### config.mk
export PLATFORM = asap7
export DESIGN_NAME = stream_arbiter_mux
export DESIGN_NICKNAME = d
export VERILOG_FILES = /design/src/rtl/stream_arbiter_pkg.sv /design/src/rtl/stream_register_slice.sv /design/src/rtl/stream_arbiter_mux.sv
export SDC_FILE = /design/constraint.sdc
export NUM_CORES = 1
export LEC_CHECK = 0
export BUFFER_PORTS_ARGS = -buffer_cell BUFx2_ASAP7_75t_R
export CORE_MARGIN = 1.2
export CORE_UTILIZATION = 44
export CORNER = WC
export DETAILED_ROUTE_END_ITERATION = 10
export HOLD_SLACK_MARGIN = 2.0
export MAX_ROUTING_LAYER = M5
export PLACE_DENSITY_LB_ADDON = 0.15
export SETUP_SLACK_MARGIN = 40.0
export SLEW_MARGIN = 15
export SYNTH_ARGS = -nofsm -noshare
export SYNTH_HDL_FRONTEND = slang
export SYNTH_SLANG_ARGS = --single-unit
### constraint.sdc
# times in ps, capacitances in fF
create_clock -name i_clk -period 350 [get_ports i_clk]
set_input_delay 35 -clock i_clk [delete_from_list [all_inputs] [get_ports i_clk]]
set_output_delay 35 -clock i_clk [all_outputs]
set_load 5 [all_outputs]
### src/rtl/stream_arbiter_pkg.sv
// Shared types for the packet-level stream arbiter multiplexer.
package stream_arbiter_pkg;

    typedef enum logic {
        IDLE = 1'b0,
        BUSY = 1'b1
    } state_e;

endpackage

### src/rtl/stream_register_slice.sv
// Single-entry valid/ready register stage. It can accept a new beat whenever it is
// empty or its current beat is being taken in the same cycle.
module stream_register_slice #(
    parameter int WIDTH = 8
) (
    input  logic             i_clk,
    input  logic             i_rst_n,
    input  logic             i_valid,
    output logic             o_ready,
    input  logic [WIDTH-1:0] i_payload,
    output logic             o_valid,
    input  logic             i_ready,
    output logic [WIDTH-1:0] o_payload
);

    logic             valid_q, valid_d;
    logic [WIDTH-1:0] payload_q, payload_d;

    assign o_ready   = !valid_q || i_ready;
    assign o_valid   = valid_q;
    assign o_payload = payload_q;

    always_comb begin
        valid_d   = valid_q;
        payload_d = payload_q;
        if (i_valid && o_ready) begin
            valid_d   = 1'b1;
            payload_d = i_payload;
        end else if (i_ready) begin
            valid_d = 1'b0;
        end
    end

    always_ff @(posedge i_clk or negedge i_rst_n) begin
        if (!i_rst_n) begin
            valid_q   <= 1'b0;
            payload_q <= '0;
        end else begin
            valid_q   <= valid_d;
            payload_q <= payload_d;
        end
    end

endmodule

### src/rtl/stream_arbiter_mux.sv
// N:1 packet multiplexer: accepts a grant from an external round-robin arbiter,
// locks the granted channel until its last beat, and forwards beats through a register.
//
//   state | meaning
//   IDLE  | requests exposed to the arbiter; waiting for a grant on a valid channel
//   BUSY  | locked to sel; requests held low; beats flow from sel into the output register
module stream_arbiter_mux
    import stream_arbiter_pkg::*;
#(
    parameter int N           = 2,
    parameter int DATA_WIDTH  = 32,
    parameter int INDEX_WIDTH = (N == 1) ? 1 : $clog2(N)
) (
    input  logic                           i_clk,
    input  logic                           i_rst_n,
    input  logic [N-1:0]                   i_valid,
    output logic [N-1:0]                   o_ready,
    input  logic [N-1:0][DATA_WIDTH-1:0]   i_data,
    input  logic [N-1:0]                   i_last,
    output logic [N-1:0]                   o_request,
    input  logic [INDEX_WIDTH-1:0]         i_grant,
    output logic                           o_valid,
    input  logic                           i_ready,
    output logic [DATA_WIDTH-1:0]          o_data,
    output logic                           o_last,
    output logic [INDEX_WIDTH-1:0]         o_index
);

    localparam int PAYLOAD_WIDTH = 1 + INDEX_WIDTH + DATA_WIDTH;

    state_e                   state_q, state_d;
    logic [INDEX_WIDTH-1:0]   sel_q, sel_d;
    logic [INDEX_WIDTH-1:0]   grant_idx;
    logic                     grant_valid;
    logic                     sel_valid;
    logic                     sel_last;
    logic [DATA_WIDTH-1:0]    sel_data;
    logic                     slice_valid;
    logic                     slice_ready;
    logic [PAYLOAD_WIDTH-1:0] slice_out;

    // With a single channel the grant carries no information.
    assign grant_idx = (N == 1) ? '0 : i_grant;

    // Compare-based selection keeps out-of-range grant codes harmless when N is not a power of two.
    always_comb begin
        grant_valid = 1'b0;
        sel_valid   = 1'b0;
        sel_last    = 1'b0;
        sel_data    = '0;
        for (int c = 0; c < N; c++) begin
            if (grant_idx == INDEX_WIDTH'(c)) begin
                grant_valid = i_valid[c];
            end
            if (sel_q == INDEX_WIDTH'(c)) begin
                sel_valid = i_valid[c];
                sel_last  = i_last[c];
                sel_data  = i_data[c];
            end
        end
    end

    always_comb begin
        state_d     = state_q;
        sel_d       = sel_q;
        o_request   = '0;
        o_ready     = '0;
        slice_valid = 1'b0;
        case (state_q)
            IDLE: begin
                o_request = i_valid;
                if (grant_valid) begin
                    sel_d   = grant_idx;
                    state_d = BUSY;
                end
            end
            BUSY: begin
                for (int c = 0; c < N; c++) begin
                    o_ready[c] = (sel_q == INDEX_WIDTH'(c)) && slice_ready;
                end
                slice_valid = sel_valid;
                if (sel_valid && slice_ready && sel_last) begin
                    state_d = IDLE;
                end
            end
            default: state_d = IDLE;
        endcase
    end

    always_ff @(posedge i_clk or negedge i_rst_n) begin
        if (!i_rst_n) begin
            state_q <= IDLE;
            sel_q   <= '0;
        end else begin
            state_q <= state_d;
            sel_q   <= sel_d;
        end
    end

    stream_register_slice #(
        .WIDTH(PAYLOAD_WIDTH)
    ) u_out_slice (
        .i_clk    (i_clk),
        .i_rst_n  (i_rst_n),
        .i_valid  (slice_valid),
        .o_ready  (slice_ready),
        .i_payload({sel_last, sel_q, sel_data}),
        .o_valid  (o_valid),
        .i_ready  (i_ready),
        .o_payload(slice_out)
    );

    assign {o_last, o_index, o_data} = slice_out;

endmodule
=== Word-level counts from Yosys, hierarchy flattened ===
Index checks and enable logic that the tools add are counted.

* Register bits after elaboration: 37
* Output and inout port bits: 39
* Logic and storage cells: 27

* Mux-type cells: 12
* Bitwise gates (word level): 2
* Reductions and logical operators: 9

{| class="wikitable"
|+ Operators with widths
! cell !! number
|-
| 32-bit 2-to-1 mux || 1
|-
| 1-bit 2-to-1 mux || 8
|-
| 1-bit logical AND || 5
|-
| 2-bit 2-to-1 mux || 2
|-
| 1-bit inverter || 2
|-
| 1-bit one-hot mux with 2 select lines || 1
|-
| 2-bit AND reduction || 1
|-
| 2-bit nonzero test || 1
|-
| 1-bit logical NOT || 1
|-
| 1-bit logical OR || 1
|}

=== Depth between registers and ports, before layout ===
Gate-level depths: netlist of the first run.

* Depth after elaboration: 6
* Mapped depth: 6

=== By module ===
Synthesis of the first run repeated with hierarchy kept, for this count alone.

* Cell total of the unflattened synthesis: 252
* Area, all modules: 33.694 um^2

{| class="wikitable"
|+ By module, submodules not included
! module !! instances !! cells each !! area each (um^2) !! seq. area each (um^2)
|-
| stream_register_slice || 1 || 158 || 24.174 || 13.268
|-
| stream_arbiter_mux || 1 || 94 || 9.521 || 0.758
|}

=== Worst setup path after synthesis of the first run ===
Ideal clock, no wire load.

* Path kind: register to register
* Start: register state_q
* End: register u_out_slice.payload_q[4], in the netlist u_out_slice.o_payload[4]
* Setup time: 34.0 ps
* Data arrival time: 315.5 ps
* Required time: 316.0 ps
* Setup slack: 0.6 ps
* Cell stages (with the launch flop): 7
* Path buffers: 2
* Clock period less this slack: 349.4 ps
* Path through: DFFASRHQNx1 > INVx1 > OA21x2 > BUFx3 > BUFx2 > AO21x1 > OA21x2

* Word-level cells in the longest chain between the ends: 2

{| class="wikitable"
|+ Ends and longest elaborated chain
! what !! RTL line !! source
|-
| from (decl) || stream_arbiter_mux.sv:31 || <nowiki>state_e state_q, state_d;</nowiki>
|-
| from (signal assigned) || stream_arbiter_mux.sv:95 || <nowiki>state_q <= state_d;</nowiki>
|-
| 1-bit 2-to-1 mux || stream_arbiter_mux.sv:69 || <nowiki>case (state_q)</nowiki>
|-
| 1-bit logical AND || stream_register_slice.sv:26 || <nowiki>if (i_valid && o_ready) begin</nowiki>
|-
| to (signal assigned) || stream_register_slice.sv:40 || <nowiki>payload_q <= payload_d;</nowiki>
|-
| to (decl) || stream_register_slice.sv:17 || <nowiki>logic [WIDTH-1:0] payload_q, payload_d;</nowiki>
|}

No other way between the ends.
A chain may end at the register's enable or synchronous reset.

=== Final worst setup path of the first run ===
* Start: register sel_q
* End: register u_out_slice.payload_q[16], in the netlist u_out_slice.o_payload[16]

* Word-level cells in the longest chain between the ends: 3

{| class="wikitable"
|+ Ends and longest elaborated chain
! what !! RTL line !! source
|-
| from (decl) || stream_arbiter_mux.sv:32 || <nowiki>logic [INDEX_WIDTH-1:0] sel_q, sel_d;</nowiki>
|-
| from (signal assigned) || stream_arbiter_mux.sv:96 || <nowiki>sel_q <= sel_d;</nowiki>
|-
| 1-bit 2-to-1 mux || stream_arbiter_mux.sv:55 || <nowiki>if (sel_q == INDEX_WIDTH'(c)) begin</nowiki>
|-
| 1-bit 2-to-1 mux || stream_arbiter_mux.sv:69 ||
|-
| 1-bit logical AND || stream_register_slice.sv:26 ||
|}

Several ways; a longest one is shown, not always the timed one.

==> results.cfg, run 1 <==
[power_and_ir_drop]
p_per_area_mw_per_mm2 = 17100
leakagePower_nw = 472
power.total_uw = 781
ir_drop_uv = 4530

[synth]
yosysUniqueCellTypes = 20
yosys-top-cells-count = AO21x1, INVx1, AND2x2, DFFASRHQNx1, OA21x2
ys_async_sr_fraction = 1.00
yosysMostFrequentCell = AO21x1
synth_area_leaders = DFFASRHQNx1, AO21x1, OA21x2, AND2x2, INVx1
synth.yosys.warnings = 1
synthFlopType = DFFASRHQNx1
synth-seq-cells = 37
synth_top_area_frac = 0.448
synth_top_cell_by_area = DFFASRHQNx1
postSynthCellCount = 245
synth.avg_cell_area_um2 = 0.128
yosysSeqAreaShare = 0.448
syn_area_um2 = 31.3

[critical_path]
r2r-start = sel_q
worstSetupPathType = reg -> reg
r2r-end = u_out_slice.o_payload[16]
r2r_slack_ps = -14
critPathRequiredTime_ps = 400
crit_arrival_ps = 414
startpoint_type = flop
crit_fanout = 14
slowest_stage = DFFASRHQNx1
worstPathCellList = BUFx3 > AND2x4 > AO21x2 > NAND2x2 > BUFx6f > OA21x2
end_kind = flop
critPathMaxStageDelay_ps = 105
ff2ff_path_depth = 6

[timing]
setup_viol = 36
hold_ws_ps = 10.3
setup_ws_ps = -14.0
period_minus_slack_ps = 364
rsz0062_at_grt = yes
final-hold-violation-count = 0
finalCritPeriodShare = 1.04
max_slew.worst_pin.slew_ps = 75.6
slew_headroom = 0.764
maxSlewViolCount = 0
finalClockSkew_ps = 7.03
timing.fmax_mhz = 2750

[detailed_routing]
vias_per_cell = 5.68
drt-total-wl_um = 777
route.detailed.drc = 0
drtPass1Iterations = 4
initialDrtViolationCount = 57
drtAntennaViolNets = 0
wire_per_inst_um = 1.63
vias = 2713

[placement]
gp_congestion = 0.581
io_buffers = 110
hpwl_um = 595

[cells_and_area]
antenna_cells = 0
final_nets = 489
layout-drive-gt1-share = 0.550
syn_to_final_growth_pct = 45.8

[global_route]
overflow = 0
grtUsageTotal = 0.105
grt_pass1_wl_um = 1250
grt_pass1_vias = 2755
grt_max_degree = 38

[floorplan]
fp.dieH_um = 10.8
initial_core_util = 0.462
die-area_um2 = 117
core_um2 = 67.8
die_x_um = 10.8
rows = 30
io_pins = 111

[clocking]
cts.sinks = 37
clockRootBuffer = BUFx2
htree_levels = 2
cts_buffer_depth = 2
cts_tree = built
clk_latency_ps = 77
cts_made_buffers = 5
path_clk_slew_ps = 51

[job]
drv_cap = 0

[run_status]
status = complete, but fails checks
violations = setup timing

[worst_hold_path]
whs_path_depth = 3
min_from = i_data[38]
hold_path_end = u_out_slice.o_payload[6]
hp-class = in -> reg
## how the worst max path moves through the flow
stage          cells past startpoint  startpoint                        end  slack [ps]
2_1_floorplan                      6       sel_q  u_out_slice.o_payload[10]           2
3_3_place_gp                       5       sel_q   u_out_slice.o_payload[7]           6
3_5_place_dp                       5       sel_q  u_out_slice.o_payload[19]           3
4_1_cts                            5     state_q                 o_ready[0]          -7
5_1_grt                            5       sel_q                 o_ready[1]         -22
6_report                           6       sel_q  u_out_slice.o_payload[16]         -14
## state kept, by name, indices dropped and copies added, names as in the netlist
name / count
u_out_slice.o_payload: 34
sel_q: 1
state_q: 1
u_out_slice.o_valid: 1
## what timing repair did
action / CTS / global route
resized for setup: 19 / 10
endpoints found under the setup margin: 39 / 42
hold endpoints to repair: 2 / 20
pin swaps: 0 / 1
hold buffers: 3 / 3
setup buffers: 6 / 4
cloned: 2 / 0
## routing by layer
metal  share of wire  GRT usage  up-vias  wire, um
M1                 -          -     1095         -
M2              0.36      0.161     1378       278
M3              0.48      0.165      177       373
M4             0.084     0.0279       63        65
M5             0.076     0.0416        0        59
M6                 0          -        0         0
M7                 0          -        -         0
## critical path: cells and delay by family (launching register included)
kind / cells / cell delay, ps
AOI/OAI and AO/OA: 2 / 86
and+or+nand+nor: 2 / 61
DFF: 1 / 105
buffers and inverters: 2 / 82
## cells in the final DEF (no fill, tap or decap), drive strengths merged
cell type	count
AND2	38
AND3	1
AO21	69
AO32	1
AO33	1
AOI21	1
BUF	154
DFFASRHQN	37
INV	41
NAND2	3
OA21	34
OAI21	1
TIEHI	37
## cells by family after synthesis
kind of cell | Yosys count | synth area share
other | 1 | 0.00140
buffers and inverters | 58 | 0.110
AND/OR/NAND/NOR | 42 | 0.121
flip-flops | 37 | 0.448
AO/OA/AOI/OAI | 107 | 0.320
## area by class of cell
class	instances	area [um^2]
Multi-Input combinational cell	149	13.9
Timing Repair Buffer	146	12.0
Tap cell	60	1.75
Inverter	41	1.82
Sequential cell	37	14.0
Tie cell	37	1.62
Clock buffer	8	0.583
Fill cell	435	22.1
## per-stage QoR
step / setup TNS (ps) / std cells / area, um^2 / utilization / setup slack (ps)
5_1_grt: -638 / 478 / 45.7 / 0.674 / -22.0
4_1_cts: -145 / 469 / 44.5 / 0.657 / -6.66
3_5_place_dp: 0 / 450 / 42.6 / 0.628 / 2.97
6_report: -297 / 478 / 45.7 / 0.674 / -14.0
3_3_place_gp: 0 / 450 / 42.6 / 0.628 / 5.59
2_1_floorplan: 0 / 281 / 33.0 / - / 1.74
## power by group
part	switching (mW)	internal, mW	leakage (nW)	total (mW)
combinational	0.273	0.266	366	0.539
sequential	0.0147	0.179	97.5	0.194
clock	0.0302	0.0179	7.54	0.0481
total	0.318	0.463	472	0.781
Power figures use the tool's default switching activity.
==> run 2, diff against run 1 <==
Settings changed: REMOVE_ABC_BUFFERS from default to 1.
==> results.cfg, run 2 (synthesis results as in run 1) <==
[run_status]
status = complete, but fails checks
violations = setup timing

[detailed_routing]
drtPass1Iterations = 4
drtAntennaViolNets = 0
drt-total-wl_um = 828
vias_per_cell = 5.78
wire_per_inst_um = 1.69
initialDrtViolationCount = 74
vias = 2825
route.detailed.drc = 0

[clocking]
cts_buffer_depth = 2
clockRootBuffer = BUFx2
htree_levels = 2
cts_made_buffers = 5
cts_tree = built
cts.sinks = 37
path_clk_slew_ps = 54
clk_latency_ps = 78

[global_route]
grtUsageTotal = 0.108
overflow = 0
grt_pass1_wl_um = 1300
grt_pass1_vias = 2762
grt_max_degree = 38

[placement]
gp_congestion = 0.574
place_ws_ps = -2.21
dpl-instance-area_um2 = 42.6
io_buffers = 110
hpwl_um = 604
dp_cells = 450

[timing]
finalClockSkew_ps = 8.95
slew_headroom = 0.692
period_minus_slack_ps = 375
timing.fmax_mhz = 2670
setup_ws_ps = -24.6
rsz0062_at_grt = yes
hold_ws_ps = 8.66
max_slew.worst_pin.slew_ps = 98.5
finalCritPeriodShare = 1.07
setup_viol = 36
final-hold-violation-count = 0
maxSlewViolCount = 0

[floorplan]
die-area_um2 = 117
io_pins = 111
core_um2 = 67.8
fp.dieH_um = 10.8
rows = 30
initial_core_util = 0.462
die_x_um = 10.8

[cells_and_area]
layout_common_cells = BUFx2, AO21x1, INVx1
layout.cells.non_filler = 489
largest_reg_flops = 34
antenna_cells = 0
syn_to_final_growth_pct = 50.7
design_area_um2 = 47.2
final_nets = 500
final_common_cell = BUFx2
fillCellCount = 379
layout-drive-gt1-share = 0.562

[critical_path]
critPathRequiredTime_ps = 402
end_kind = flop
crit_fanout = 11
crit_arrival_ps = 426
worstSetupPathType = reg -> reg
startpoint_type = flop

[power_and_ir_drop]
leakagePower_nw = 503
ir_drop_uv = 4650
p_per_area_mw_per_mm2 = 17400
power.total_uw = 821

[worst_hold_path]
hp-class = in -> reg

[job]
drv_cap = 0
-- run 2: final timing paths --
| kind | to | cells past startpoint | startpoint | slack, ps |
|---|---|---|---|---|
| worst max register to register | u_out_slice.o_payload[26] | 6 | sel_q | -25 |
| worst min register to register | u_out_slice.o_valid | 1 | u_out_slice.o_valid | 88 |
| min in group asynchronous | u_out_slice.o_payload[23] | 4 | i_rst_n | 21 |
| worst max-delay path | u_out_slice.o_payload[26] | 6 | sel_q | -25 |
| max in group asynchronous | u_out_slice.o_payload[33] | 6 | i_rst_n | 190 |
| worst min-delay path | u_out_slice.o_payload[9] | 3 | i_data[41] | 9 |
-- run 2: layer usage --
| layer | routed length (um) | up-vias | GRT usage |
|---|---|---|---|
| M7 | 0 | - | - |
| M3 | 371 | 185 | 0.149 |
| M4 | 73 | 56 | 0.0289 |
| M2 | 334 | 1467 | 0.195 |
| M5 | 49 | 0 | 0.0354 |
| M1 | - | 1117 | - |
| M6 | 0 | 0 | - |
-- run 2: area by class of cell --
type / instances / area, um^2 / share of cell area
tie cells: 37 / 1.62 / 0.0343
flip-flops and latches: 37 / 14.0 / 0.297
clock buffers: 8 / 0.846 / 0.0179
multi-input cells: 149 / 14.0 / 0.296
well taps: 60 / 1.75 / 0.0370
inverters: 41 / 1.85 / 0.0392
repair buffers: 157 / 13.2 / 0.278
-- run 2: power breakdown --
group | internal, mW | switching (mW)
Combinational | 0.280 | 0.282
Sequential | 0.179 | 0.0153
Clock | 0.0323 | 0.0312
Total | 0.492 | 0.329
-- run 2: repair_timing --
item	CTS	global route
hold buffers	4	10
resized for setup	34	7
gates cloned	2	2
pin swaps	1	6
endpoints found under the hold margin	5	20
setup buffers	4	7
endpoints found under the setup margin	41	41
-- run 2: metrics by stage --
step / setup TNS (ps) / utilization
finish: -713 / 0.697
global route: -1159 / 0.697
CTS: -621 / 0.668
detailed placement: -15.4 / 0.628
global placement: 0 / 0.628
floorplan: -9522 / -
-- run 2: critical path, cell delays in order (launching register included) --
cell and delay, ps:
DFFASRHQNx1 103, BUFx3 40, AND2x4 29, AO21x2 56
NAND2x2 42, BUFx6f 41, OA21x2 34
==> run 3, diff against run 2 <==
Settings changed: CORE_MARGIN 1.2 to 2, CORE_UTILIZATION 44 to 45, SYNTH_HIERARCHICAL from default to 1, SYNTH_MINIMUM_KEEP_SIZE from default to 0.
==> results.cfg, run 3 <==
[cells_and_area]
syn_to_final_growth_pct = 44.8
antenna_cells = 0
layout.cells.non_filler = 483
largest_reg_flops = 34
layout_common_cells = BUFx2, INVx1, DFFASRHQNx1, TIEHIx1
fillCellCount = 436
layout-drive-gt1-share = 0.637
final_nets = 493
fin_util = 0.679
final_common_cell = BUFx2

[synth]
synth_area_leaders = DFFASRHQNx1, OA211x2, AO21x2, AND2x2, AO21x1
yosysUniqueCellTypes = 24
synth_top_area_frac = 0.416
yosysMostFrequentCell = INVx1
synth_top_cell_by_area = DFFASRHQNx1
synth.avg_cell_area_um2 = 0.134
synthFlopType = DFFASRHQNx1
ys_async_sr_fraction = 1.00
synth-seq-cells = 37
yosysSeqAreaShare = 0.416
syn_area_um2 = 33.7
yosys-top-cells-count = INVx1, DFFASRHQNx1, AND2x2
synth.yosys.warnings = 33
postSynthCellCount = 252

[power_and_ir_drop]
ir_drop_uv = 5250
p_per_area_mw_per_mm2 = 16400
leakagePower_nw = 558

[detailed_routing]
initialDrtViolationCount = 85
wl_m2_um = 355
drtAntennaViolNets = 0
vias_per_cell = 6.08
m4_length_um = 126
dr.max_layer_used = M5
wire_per_inst_um = 2.02
drtPass1Iterations = 4
drt-total-wl_um = 978
routed-wl-m3_um = 422
route.detailed.drc = 0
vias = 2937

[critical_path]
end_kind = flop
crit_fanout = 12
startpoint_type = flop
critPathRequiredTime_ps = 427
crit_arrival_ps = 451
worstSetupPathType = reg -> reg

[worst_hold_path]
hp-class = in -> reg

[timing]
setup_ws_ps = -23.9
maxSlewViolCount = 0
slew_headroom = 0.738
finalClockSkew_ps = 7.19
finalCritPeriodShare = 1.07
hold_ws_ps = 16.3
setup_viol = 36
rsz0062_at_grt = yes
final-hold-violation-count = 0
finalSetupTns_ps = -738
max_slew.worst_pin.slew_ps = 83.9
timing.fmax_mhz = 2670
period_minus_slack_ps = 374

[global_route]
grt_pass1_vias = 2814
grt_pass1_wl_um = 1500
grt_max_degree = 38
grtUsageTotal = 0.0958
overflow = 0

[run_status]
status = complete, but fails checks
violations = setup timing

[floorplan]
initial_core_util = 0.469
io_pins = 111
rows = 31
die-area_um2 = 160
die_x_um = 12.7
core_um2 = 71.9
fp.dieH_um = 12.7

[clocking]
clockRootBuffer = BUFx2
clk_latency_ps = 77
path_clk_slew_ps = 48
cts.sinks = 37
cts_made_buffers = 5
htree_levels = 2
cts_tree = built
cts_buffer_depth = 2

[placement]
hpwl_um = 693
dp_cells = 450
io_buffers = 110
gp_congestion = 0.573

[job]
drv_cap = 0
[run 3: metrics by stage]
stage	cell area, um^2	power [mW]	setup WS, ps
CTS	47.2	0.775	-21.3
floorplan	32.7	0.531	-322
finish	48.8	0.798	-23.9
global placement	43.9	0.657	-7.66
global route	48.8	0.827	-34.5
detailed placement	43.9	0.660	-13.4
[run 3: worst paths after layout]
path | slack [ps] | endpoint | cells after the start | start
min in group asynchronous | 34 | u_out_slice/o_payload[23] | 5 | i_rst_n
min reg2reg | 102 | u_out_slice/o_payload[30] | 2 | u_out_slice/o_payload[30]
max in group asynchronous | 230 | u_out_slice/o_payload[19] | 6 | i_rst_n
max | -24 | u_out_slice/o_payload[17] | 7 | sel_q
max reg2reg | -24 | u_out_slice/o_payload[17] | 7 | sel_q
min | 16 | sel_q | 3 | i_grant
[run 3: what timing repair did]
item	4_1_cts	5_1_grt
resized for setup	40	9
hold endpoints to repair	2	4
hold buffers	3	3
pin swaps	13	9
endpoints found under the setup margin	41	41
setup buffers	8	5
cloned	5	0
[run 3: logic make-up (layout without fill, tap and decap cells)]
family                 Yosys count  in the layout  share of synthesized area
other                            2             37                    0.00260
AO/OA/AOI/OAI                  106            106                      0.330
flip-flops                      37             37                      0.416
buffers and inverters           63            197                      0.129
AND/OR/NAND/NOR                 44             44                      0.122
[run 3: layer usage]
metal	vias to the layer above	track usage
M2	1524	0.149
M7	-	-
M1	1136	-
M4	58	0.0405
M6	0	-
M5	0	0.0368
M3	219	0.137
[run 3: final cells by class]
class	count	area [um^2]	share of cell area
Sequential cell	37	14.0	0.288
Tie cell	37	1.62	0.0332
Inverter	40	1.88	0.0386
Timing Repair Buffer	150	13.5	0.276
Tap cell	62	1.81	0.0371
Multi-Input combinational cell	150	15.4	0.315
Clock buffer	7	0.612	0.0126
[run 3: critical path: stages, from the launching register on]
cell and delay, ps:
DFFASRHQNx1 104, BUFx3 39, AND2x4 29, AOI21x1 29, NOR2x2 36, BUFx6f 40
OA211x2 57, AO21x2 39
[run 3: report_power, final]
part	switching (mW)	total (mW)	internal [mW]
clock	0.0312	0.0523	0.0211
sequential	0.0136	0.177	0.164
combinational	0.278	0.568	0.289
total	0.323	0.798	0.474
